File: config.mk
export PLATFORM = ihp-sg13g2
export DESIGN_NAME = instruction_fetch_queue
export DESIGN_NICKNAME = d
export VERILOG_FILES = /design/src/rtl/mips_defs.sv /design/src/rtl/ifq_fifo.sv /design/src/rtl/instruction_fetch_queue.sv
export SDC_FILE = /design/constraint.sdc
export NUM_CORES = 1
export LEC_CHECK = 0
export BUFFER_PORTS_ARGS = -buffer_cell sg13g2_buf_2
export CAP_MARGIN = 20
export CORE_MARGIN = 22
export CORE_UTILIZATION = 52
export CTS_CLUSTER_DIAMETER = 150
export DETAILED_ROUTE_END_ITERATION = 8
export PLACE_DENSITY = 0.89
export SYNTH_ARGS = -nofsm -noshare
export SYNTH_HDL_FRONTEND = slang
export SYNTH_SLANG_ARGS = --single-unit
File: constraint.sdc
create_clock -name Clk -period 2.03 [get_ports Clk]
set_input_delay 0.609 -clock Clk [delete_from_list [all_inputs] [get_ports Clk]]
set_output_delay 0.609 -clock Clk [all_outputs]
set_load 0.03 [all_outputs]
File: src/rtl/mips_defs.sv
// -----------------------------------------------------------------------------
// mips_defs
//   Shared definitions for the fetch stage.
//   - fetch_state_e : fetch FSM encoding (FETCH, DROP)
//   - NOP_INSTR     : instruction presented when no valid entry is at the head
//   - WORD_BYTES    : fetch stride in bytes
//   - word_align()  : clears the two byte-offset bits of an address
// -----------------------------------------------------------------------------
package mips_defs;

    typedef enum logic [0:0] {
        FETCH = 1'b0,  // issuing sequential requests while the queue has room
        DROP  = 1'b1   // waiting out a stale request after a redirect
    } fetch_state_e;

    localparam logic [31:0] NOP_INSTR  = 32'h0000_0000;
    localparam logic [31:0] WORD_BYTES = 32'd4;

    function automatic logic [31:0] word_align(input logic [31:0] addr);
        return addr & ~32'h3;
    endfunction

endpackage

File: src/rtl/ifq_fifo.sv
// -----------------------------------------------------------------------------
// ifq_fifo
//   DEPTH x 64-bit circular buffer holding {instruction, pc_plus4} entries.
//   Ports:
//     clk_i, rst_i  : clock, asynchronous active-high reset
//     clear_i       : empties the buffer; wins over push/pop in the same cycle
//     push_i        : write push_data_i at the tail
//     push_data_i   : 64-bit entry
//     pop_i         : retire the head entry
//     head_o        : entry at the head (undefined content when count_o == 0)
//     count_o       : number of valid entries, 0..DEPTH
//   The caller never pops an empty buffer or pushes into a full one unless it
//   also pops in that cycle; pointers wrap naturally because DEPTH is 2^n.
// -----------------------------------------------------------------------------
module ifq_fifo #(
    parameter int DEPTH = 4
) (
    input  logic                         clk_i,
    input  logic                         rst_i,
    input  logic                         clear_i,
    input  logic                         push_i,
    input  logic [63:0]                  push_data_i,
    input  logic                         pop_i,
    output logic [63:0]                  head_o,
    output logic [$clog2(DEPTH):0]       count_o
);

    localparam int AW = $clog2(DEPTH);
    localparam int CW = AW + 1;

    logic [63:0]   mem_q [DEPTH];
    logic [AW-1:0] wr_ptr_q, wr_ptr_d;
    logic [AW-1:0] rd_ptr_q, rd_ptr_d;
    logic [CW-1:0] count_q,  count_d;

    always_comb begin
        wr_ptr_d = wr_ptr_q;
        rd_ptr_d = rd_ptr_q;
        count_d  = count_q;
        if (clear_i) begin
            wr_ptr_d = '0;
            rd_ptr_d = '0;
            count_d  = '0;
        end else begin
            if (push_i) wr_ptr_d = wr_ptr_q + AW'(1);
            if (pop_i)  rd_ptr_d = rd_ptr_q + AW'(1);
            case ({push_i, pop_i})
                2'b10:   count_d = count_q + CW'(1);
                2'b01:   count_d = count_q - CW'(1);
                default: count_d = count_q;
            endcase
        end
    end

    always_ff @(posedge clk_i or posedge rst_i) begin
        if (rst_i) begin
            wr_ptr_q <= '0;
            rd_ptr_q <= '0;
            count_q  <= '0;
        end else begin
            wr_ptr_q <= wr_ptr_d;
            rd_ptr_q <= rd_ptr_d;
            count_q  <= count_d;
        end
    end

    // Storage needs no reset: nothing reads it while count is zero.
    always_ff @(posedge clk_i) begin
        if (push_i && !clear_i) mem_q[wr_ptr_q] <= push_data_i;
    end

    assign head_o  = mem_q[rd_ptr_q];
    assign count_o = count_q;

endmodule

File: src/rtl/instruction_fetch_queue.sv
// -----------------------------------------------------------------------------
// instruction_fetch_queue
//   Fetch stage in front of the IF/ID register. Issues one sequential request
//   at a time to a variable-latency instruction memory and queues the returned
//   words with their PC+4. Redirects from MEM flush the queue and restart
//   fetching at the new address; a request still in flight at that moment is
//   completed and its data thrown away (DROP state).
//   Ports:
//     Clk, Reset             : clock, asynchronous active-high reset
//     Redirect, RedirectPC   : taken branch/jump; RedirectPC[1:0] are ignored
//     Stall                  : consumer not accepting this cycle
//     ImemReq, ImemAddr      : request valid / word address; both hold until ack
//     ImemAck, ImemData      : completes the current request with its word
//     InstValid, Instruction : head entry valid / head word (NOP when empty)
//     PCPlus4                : head entry address + 4 (0 when empty)
//     StallCycles, EmptyCycles, FlushCount : saturating performance counters
//   Handshake: a request is outstanding from the cycle ImemReq is high until
//   the first cycle with ImemReq && ImemAck (possibly the same cycle); ImemReq
//   and ImemAddr do not change while a request is outstanding.
//   Configuration macro: IFQ_PERF_COUNTERS_EN enables the counters; without it
//   the counter outputs are constant 0.
// -----------------------------------------------------------------------------
module instruction_fetch_queue
    import mips_defs::*;
#(
    parameter int          DEPTH    = 4,
    parameter logic [31:0] RESET_PC = 32'h0
) (
    input  logic        Clk,
    input  logic        Reset,
    input  logic        Redirect,
    input  logic [31:0] RedirectPC,
    input  logic        Stall,
    output logic        ImemReq,
    output logic [31:0] ImemAddr,
    input  logic        ImemAck,
    input  logic [31:0] ImemData,
    output logic        InstValid,
    output logic [31:0] Instruction,
    output logic [31:0] PCPlus4,
    output logic [31:0] StallCycles,
    output logic [31:0] EmptyCycles,
    output logic [31:0] FlushCount
);

    localparam int            CW      = $clog2(DEPTH) + 1;
    localparam logic [CW-1:0] DEPTH_C = CW'(DEPTH);

    fetch_state_e  state_q, state_d;
    logic [31:0]   fetch_pc_q, fetch_pc_d;
    logic [31:0]   drop_addr_q, drop_addr_d;
    logic          req_q, req_d;

    logic          ack_v;
    logic          push, pop;
    logic [CW-1:0] count, count_next;
    logic [63:0]   head;

    ifq_fifo #(.DEPTH(DEPTH)) u_fifo (
        .clk_i       (Clk),
        .rst_i       (Reset),
        .clear_i     (Redirect),
        .push_i      (push),
        .push_data_i ({ImemData, fetch_pc_q + WORD_BYTES}),
        .pop_i       (pop),
        .head_o      (head),
        .count_o     (count)
    );

    assign InstValid = (count != '0);
    assign ack_v     = req_q && ImemAck;
    // Redirect voids both the word arriving this cycle and any dequeue.
    assign push      = (state_q == FETCH) && ack_v && !Redirect;
    assign pop       = InstValid && !Stall && !Redirect;

    always_comb begin
        count_next = count;
        if (Redirect) begin
            count_next = '0;
        end else begin
            case ({push, pop})
                2'b10:   count_next = count + CW'(1);
                2'b01:   count_next = count - CW'(1);
                default: count_next = count;
            endcase
        end
    end

    always_comb begin
        state_d     = state_q;
        fetch_pc_d  = fetch_pc_q;
        drop_addr_d = drop_addr_q;
        case (state_q)
            FETCH: begin
                if (Redirect) begin
                    fetch_pc_d = word_align(RedirectPC);
                    // Request in flight and not finishing now: wait it out.
                    if (req_q && !ImemAck) begin
                        state_d     = DROP;
                        drop_addr_d = fetch_pc_q;
                    end
                end else if (ack_v) begin
                    fetch_pc_d = fetch_pc_q + WORD_BYTES;
                end
            end
            DROP: begin
                if (Redirect) fetch_pc_d = word_align(RedirectPC);
                if (ImemAck)  state_d    = FETCH;
            end
            default: state_d = FETCH;
        endcase
        // A new request is only raised when the entry it returns is
        // guaranteed a free slot; once raised it stays up until its ack since
        // the count can only fall meanwhile.
        req_d = (state_d == DROP) || (count_next < DEPTH_C);
    end

    always_ff @(posedge Clk or posedge Reset) begin
        if (Reset) begin
            state_q     <= FETCH;
            fetch_pc_q  <= RESET_PC;
            drop_addr_q <= '0;
            req_q       <= 1'b0;
        end else begin
            state_q     <= state_d;
            fetch_pc_q  <= fetch_pc_d;
            drop_addr_q <= drop_addr_d;
            req_q       <= req_d;
        end
    end

    assign ImemReq     = req_q;
    assign ImemAddr    = (state_q == DROP) ? drop_addr_q : fetch_pc_q;
    assign Instruction = InstValid ? head[63:32] : NOP_INSTR;
    assign PCPlus4     = InstValid ? head[31:0]  : 32'h0;

`ifdef IFQ_PERF_COUNTERS_EN
    logic [31:0] stall_cycles_q, empty_cycles_q, flush_count_q;

    always_ff @(posedge Clk or posedge Reset) begin
        if (Reset) begin
            stall_cycles_q <= '0;
            empty_cycles_q <= '0;
            flush_count_q  <= '0;
        end else begin
            if (InstValid && Stall && (stall_cycles_q != '1))
                stall_cycles_q <= stall_cycles_q + 32'd1;
            if (!InstValid && !Redirect && (empty_cycles_q != '1))
                empty_cycles_q <= empty_cycles_q + 32'd1;
            if (Redirect && (flush_count_q != '1))
                flush_count_q <= flush_count_q + 32'd1;
        end
    end

    assign StallCycles = stall_cycles_q;
    assign EmptyCycles = empty_cycles_q;
    assign FlushCount  = flush_count_q;
`else
    assign StallCycles = 32'h0;
    assign EmptyCycles = 32'h0;
    assign FlushCount  = 32'h0;
`endif

endmodule
# ---- After elaboration in Yosys (flattened, before gate mapping)
# Memory sizes are Yosys's and may differ from the RTL's.
# Cells that the tools add are included.
dict set report totals {
  reg_bits 73
  ram_bits 256
  output_inout_bits 194
  wordCells 54
  n_memories 1
}
dict set report classes {
  addsub 5
  n_lt_le_gt_ge 1
  eq_ne 4
  n_mux 19
  bitwise_logic 1
  reduce_logical 16
}
# memory words width read_ports rd_ports_with_merged_regs write_ports line_no
set memory_table {}
lappend memory_table {u_fifo.mem_q 4 64 1 0 1 ifq_fifo.sv:31} ;# logic [63:0] mem_q [DEPTH];
# op count
set op_table {}
lappend op_table {{32-bit 2-to-1 mux} 6}
lappend op_table {{32-bit one-hot mux with 2 select lines} 1}
lappend op_table {{32-bit by 3-bit adder with 32-bit output (second input constant)} 1}
lappend op_table {{2-bit 2-to-1 mux} 4}
lappend op_table {{1-bit logical AND} 7}
lappend op_table {{3-bit one-hot mux with 2 select lines} 1}
lappend op_table {{1-bit 2-to-1 mux} 5}
lappend op_table {{2-bit by 1-bit adder with 2-bit output (second input constant)} 2}
lappend op_table {{2-bit nonzero test} 2}
lappend op_table {{3-bit by 1-bit adder with 3-bit output (second input constant)} 1}
lappend op_table {{1-bit zero test} 3}
lappend op_table {{3-bit < comparator (second input constant)} 1}
lappend op_table {{3-bit 2-to-1 mux} 1}
lappend op_table {{3-bit inequality test (second input constant)} 1}
lappend op_table {{3-bit AND reduction} 1}
lappend op_table {{3-bit nonzero test} 1}
lappend op_table {{3-bit by 1-bit subtractor with 3-bit output (second input constant)} 1}
lappend op_table {{2-bit by 1-bit equality test with 1-bit output (second input constant)} 1}
lappend op_table {{2-bit equality test (second input constant)} 1}
lappend op_table {{2-bit inequality test (second input constant)} 1}
lappend op_table {{1-bit one-hot mux with 2 select lines} 1}
lappend op_table {{2-bit AND reduction} 1}
lappend op_table {{1-bit logical OR} 1}
lappend op_table {{1-bit NOT} 1}

# ---- Depth between registers and ports, before layout
# Gate-level depths: netlist (run 1).
dict set report depth {
  depth_word 8
  ltp_mapped 9
  depth_no_buf 5
}

# ---- Cells and area by module
# Synthesis (run 1) repeated with hierarchy kept, for this count alone.
dict set report unflattened {
  hier_cells 1237
  hier_area_um2 29915.8
}
# module instances cells_each area_each_um2 seq_area_each_um2
set by_module_without_submodules {}
lappend by_module_without_submodules {ifq_fifo 1 662 21712.9 12884.1}
lappend by_module_without_submodules {instruction_fetch_queue 1 575 8202.9 3037.3}

# ---- Worst setup path before layout (run 1)
# No wires, ideal clock.
dict set report synth_timing {
  kind {reg-to-output}
  start {register u_fifo.rd_ptr_q[0]}
  end {output port Instruction[10]}
  arrival_time_ns 1.243
  setup_slack_ns 0.178
  path_stages_with_launch 5
  n_path_buf 2
  path_cell_list {dfrbpq_1 > buf_1 > buf_1 > mux4_1 > nor2b_1}
}
dict set report synth_between {
  elab_chain_len 2
}
# item line_no
set synth_lines {}
lappend synth_lines {{start: declaration} ifq_fifo.sv:33} ;# logic [AW-1:0] rd_ptr_q, rd_ptr_d;
lappend synth_lines {{start signal: assignment} ifq_fifo.sv:62} ;# rd_ptr_q <= rd_ptr_d;
lappend synth_lines {{memory 4 x 64 bit} --}
lappend synth_lines {{32-bit 2-to-1 mux} instruction_fetch_queue.sv:134} ;# assign Instruction = InstValid ? head[63:32] : NOP_INSTR;
lappend synth_lines {{end: declaration} instruction_fetch_queue.sv:39} ;# output logic [31:0] Instruction,
# Every way passes these cells.

# ---- Worst setup path after layout (run 1)
dict set report layout_timing {
  start {register u_fifo.rd_ptr_q[0]}
  end {output port Instruction[24]}
}
# Same word-level chain as after synthesis.

==> results.txt, run 1 <==
Max VDD drop: 9.953 mV
P&R area growth vs syn: 20.96%
Ports: 263
die height: 277.7 um
Fillers: 2,403
Period Utilization, post-route: 0.9629
Tmin final: 1.955 ns
post-route ant nets: 0
ant diodes: 0
R2R Path Start: fetch_pc_q[3]
Setup Fix Bufs, Post-CTS: 0
Mapped Avg Cell Area: 20.48 um2
Final Setup Violations: 0
drt pass-1 iters: 5
vias in the first global route: 11.67k
wire per inst: 31.32 um
Slew HR: 0.8453
Pwr per Cell Area: 580.0 nW/um2
most common cell in the netlist: dfrbpq_1
die width: 277.7 um
leakage power: 1.480 uW
Root Buffer: buf_8
clock sinks: 317
Reg2Reg Capture Point: fetch_pc_q[19]
WP data arrival: 1.35 ns
Initial DRC Count: 614
Post-Syn Area: 28,410 um2
vias post-DR: 11.24k
Synth warnings: 1
Yosys top cell by area: dfrbpq_1
final wirelength: 59,360 um
Setup Crit Path Kind: flop to output pin
synthesis-stage register bit count: 317
Final Hold Slack: 0.2863 ns
proportion of layout cells with a drive suffix above 1: 0.1456
final setup margin: 0.07522 ns
Seq/Total Area, Yosys: 0.5467
Pwr Total: 19,930 uW
Max-Cap Viols: 0
critical path fanouts, max: 8
CTS tree: done
final cell count without fillers: 1,895
Syn Inst Count: 1,387
placed cell count: 1,845
worst skew pair latency: 0.30 ns
HPWL after DPL: 45,360 um
H-Tree Depth: 3
Crit. End Element: output pin
drc violations: 0
RSZ-0062 raised after global routing: true
reg-to-reg slack, setup: 0.19 ns
Slew @ Worst Pin: 0.3879 ns
Vias/cell: 5.929
NumNets Final: 1,965
largest cells by area after synthesis: dfrbpq_1, mux2_1, mux4_1, buf_1, a21oi_1
Max Clk Rate: 511.6 MHz
pre-CTS WS: 0.05885 ns
skew final: 0.007450 ns
clock-pin slew on the worst setup and hold paths: 0.03 ns
share of the synthesized area in the top cell type: 0.5467
CP startpoint: u_fifo.rd_ptr_q[0]
FF-to-FF path depth: 7
largest net degree at the start of global routing: 9
Tapcell Cnt: 0
status: completed
hold path startpoint: u_fifo.mem_q[1][18]
crit path capture: Instruction[24]
# rows: 61
final hold vios: 0
total grt overflow: 0
Starting Density: 0.5281
Port Buf Inserts: 160
CP startpoint kind: flop
register area: 15,530 um2
TritonCTS Buffers: 49
Total GRT Usage: 0.09824
CTS max path bufs: 3
Final GP Congestion: 0.5377
synth unique cells: 32
WP data required: 1.42 ns
first-pass GRT wire length: 88,800 um
ys flop type: dfrbpq_1
initial antenna violation count: 0
Multi-input gate area: 11,000 um2
Synth top cells by count: dfrbpq_1, mux2_1, buf_1
hold crit path type: flop to flop
max-slew violation count: 0
max-fanout violation count: 0
die area: 77,130 um2
core area: 53,790 um2
-- per-layer routing --
| layer | vias up | track usage | routed length, um |
|---|---|---|---|
| Metal1 | 5705 | - | - |
| Metal2 | 5245 | 0.2674 | 34310 |
| Metal3 | 285 | 0.1395 | 23610 |
| Metal4 | 0 | 0.00005597 | 1431 |
| Metal5 | - | 0 | 0 |
-- cell families (layout without fill, tap and decap cells) --
family,count (synthesis),count (layout),synth area share
buffers and inverters,237,399,0.06592
xor gates and xnor gates,42,42,0.02146
muxes,239,239,0.1962
other,2,348,0.0005110
AOI/OAI and AO/OA,187,187,0.06079
DFF,317,317,0.5467
and+or+nand+nor,363,363,0.1084
-- cell type report --
| cell class | instances | area share |
|---|---|---|
| inverter | 14 | 0.002218 |
| timing repair buffer | 335 | 0.09252 |
| multi-input combinational | 831 | 0.3201 |
| sequential | 317 | 0.4520 |
| tie | 348 | 0.07351 |
| clock buffer | 50 | 0.05967 |
-- flip-flops by register name (all words and copies together), names as in the netlist --
signal / flops
ImemReq: 1
state_q: 1
drop_addr_q: 30
u_fifo.wr_ptr_q: 2
fetch_pc_q: 30
u_fifo.rd_ptr_q: 2
u_fifo.mem_q: 248
u_fifo.count_o: 3
-- worst min path at each step --
stage                                to  slack, ns  cells after the start
floorplan           u_fifo.mem_q[1][10]       0.26                      2
global placement    u_fifo.mem_q[1][11]       0.27                      2
detailed placement       drop_addr_q[3]       0.28                      2
CTS                      drop_addr_q[3]       0.28                      2
global route        u_fifo.mem_q[1][16]       0.30                      2
finish              u_fifo.mem_q[1][18]       0.29                      2
-- stage by stage --
stage | cell area [um2] | setup TNS (ns) | utilization
final | 34360 | 0 | 0.6388
after global routing | 34360 | -0.01184 | 0.6388
after CTS | 34330 | 0 | 0.6383
after detailed placement | 32220 | 0 | 0.5991
after global placement | 32220 | 0 | 0.5991
after floorplan | 30920 | 0 | -
-- repair_timing --
action	CTS	global route
gates cloned	0	0
hold buffers	0	0
endpoints found under the setup margin	46	38
resized for setup	11	7
-- power breakdown --
group,switching (uW),internal [uW]
Sequential,546,10300
Clock,1770,3220
Combinational,2140,2000
Total,4460,15500
-- placed cells by master (no fill, tap or decap), drive strengths merged, types with 8 or more instances in the layout --
cell type,n
nor2,110
buf,385
nand2,87
o21ai,77
a22oi,10
and3,8
nand3,31
nor2b,69
dfrbpq,317
nor3,8
mux4,62
nand4,11
a21oi,97
inv,14
tiehi,248
mux2,177
and2,10
tielo,100
xor2,25
xnor2,17
-- critical path, stage by stage (launching register included) --
cell      delay [ns]
dfrbpq_1        0.23
buf_4           0.19
buf_4           0.17
mux4_1          0.25
nor2b_1         0.08
buf_2           0.12
No activity file was read; power rests on OpenSTA's default activity.
==> run 2, diff against run 1 <==
--- a/config.mk
+++ b/config.mk
@@ -12,6 +12,7 @@
 export CTS_CLUSTER_DIAMETER = 150
 export DETAILED_ROUTE_END_ITERATION = 8
 export PLACE_DENSITY = 0.89
+export RECOVER_POWER = 100
 export SYNTH_ARGS = -nofsm -noshare
 export SYNTH_HDL_FRONTEND = slang
 export SYNTH_SLANG_ARGS = --single-unit
==> constraint.sdc (replaced) <==
create_clock -name Clk -period 2.03 [get_ports Clk]
set_input_delay 0.203 -clock Clk [delete_from_list [all_inputs] [get_ports Clk]]
set_output_delay 0.203 -clock Clk [all_outputs]
set_load 0.03 [all_outputs]
==> run 2 against run 1 <==
Largest cell class unchanged; via count decreased by 2.8%; final area decreased by 1.9%; non-clock buffer count decreased by 11; first-iteration DRC count decreased by 16%; core utilization decreased by 1.2 points.
==> results.txt, run 2 (same netlist as run 1, synthesis figures left out) <==
status: completed
vias in the first global route: 11.69k
Slew @ Worst Pin: 0.4301 ns
Setup TNS Final: 0 ns
Port Buf Inserts: 160
Post-CTS Hold Fix Bufs: 0
vias post-DR: 10.92k
Fillers: 2,511
ant diodes: 0
worst path bufs/invs: 3
clock-pin slew on the worst setup and hold paths: 0.03 ns
Total GRT Usage: 0.09524
initial antenna violation count: 0
register area: 15,530 um2
CTS max path bufs: 3
post-route ant nets: 0
Final Hold Slack: 0.07151 ns
hold crit path type: input pin to flop
Period Utilization, post-route: 0.9353
NumNets Final: 1,954
Metal3 WL: 23,240 um
Pwr per Cell Area: 583.8 nW/um2
Tapcell Cnt: 0
WP data arrival: 1.70 ns
max-fanout violation count: 0
most common cell after layout, fill and taps aside: dfrbpq_1
TritonCTS Buffers: 49
P&R area growth vs syn: 18.63%
die area: 77,130 um2
routed wl Metal4: 926 um
wire per inst: 30.26 um
worst skew pair latency: 0.31 ns
critical-path cell list: buf_4 -> buf_1 -> mux4_1 -> nor2b_1 -> buf_1
die width: 277.7 um
drc violations: 0
Max-Cap Viols: 0
final cell count without fillers: 1,884
largest net degree at the start of global routing: 9
Slowest-stage cell, CP: buf_1
post_cts resized: 0
Setup Crit Path Kind: flop to output pin
critical path fanouts, max: 8
Crit. End Element: output pin
Root Buffer: buf_8
Ports: 263
Setup Fix Bufs, Post-CTS: 0
CTS tree: done
Top reg by flops: u_fifo.mem_q
delay-heaviest family, CP: buffers and inverters
first-pass GRT wire length: 86,410 um
final hold vios: 0
final wirelength: 57,010 um
Multi-input gate area: 10,990 um2
max-slew violation count: 0
WP data required: 1.83 ns
Slew HR: 0.8285
leakage power: 1.487 uW
drt pass-1 iters: 5
RSZ-0062 raised after global routing: false
proportion of layout cells with a drive suffix above 1: 0.07378
wire length on Metal2: 32,830 um
Max VDD drop: 6.561 mV
WP depth: 5
Hold Path Depth: 3
Crit path largest cell delay: 0.35 ns
clock sinks: 317
FF-to-FF path depth: 7
most used cell, CP: buf_1
Vias/cell: 5.798
skew final: 0.01286 ns
Starting Density: 0.5281
most frequent cells in the layout: dfrbpq_1, tiehi, buf_1
Max Clk Rate: 526.7 MHz
Final Setup Violations: 0
total grt overflow: 0
# rows: 61
HPWL after DPL: 44,760 um
Tmin final: 1.899 ns
largest registers: u_fifo.mem_q (248), drop_addr_q (30), fetch_pc_q (30)
Initial DRC Count: 513
die height: 277.7 um
Final GP Congestion: 0.5336
Largest register FFs: 248
core area: 53,790 um2
placed cell count: 1,834
H-Tree Depth: 3
CP startpoint kind: flop
==> run 2: area by class of cell <==
type | instances | area share
clock buffers | 50 | 0.06084
tie cells | 348 | 0.07495
repair buffers | 324 | 0.07500
inverters | 14 | 0.002261
multi-input cells | 831 | 0.3261
flip-flops and latches | 317 | 0.4608
==> run 2: final timing paths <==
kind,from,to,slack (ns)
min in group asynchronous,Reset,fetch_pc_q[9],0.28
max in group asynchronous,Reset,u_fifo.wr_ptr_q[1],1.16
worst max register to register,fetch_pc_q[5],fetch_pc_q[16],0.17
worst max-delay path,u_fifo.rd_ptr_q[0],Instruction[19],0.13
worst min-delay path,RedirectPC[2],fetch_pc_q[2],0.07
worst min register to register,u_fifo.mem_q[1][20],u_fifo.mem_q[1][20],0.28
==> run 2: where the power goes <==
group	switching, uW	internal, uW
clock network	1760	3220
logic	2080	1830
registers	541	10300
total	4380	15300
==> run 2: stage by stage <==
step	worst slack (ns)	total power, uW	cell area, um2	utilization
detailed placement	0.2208	14840	31870	0.5925
floorplan	0.4148	13620	30920	-
CTS	0.1210	19830	33920	0.6306
finish	0.1314	19670	33700	0.6265
global route	0.01203	20330	33700	0.6265
global placement	0.2942	14660	31870	0.5925
==> run 2: routing by layer <==
metal,track usage,up-vias,part of all wire
Metal2,0.2541,5072,0.58
Metal5,0,-,0.00018
Metal3,0.1388,177,0.41
Metal4,0.0007276,3,0.016
Metal1,-,5671,-
==> run 2: worst reg2reg max path: stages, from the launching register on <==
cell      delay [ns]
dfrbpq_1        0.25
nand4_1         0.27
nor4_2          0.42
buf_1           0.24
buf_1           0.11
nand3_1         0.15
xor2_1          0.16
o21ai_1         0.12
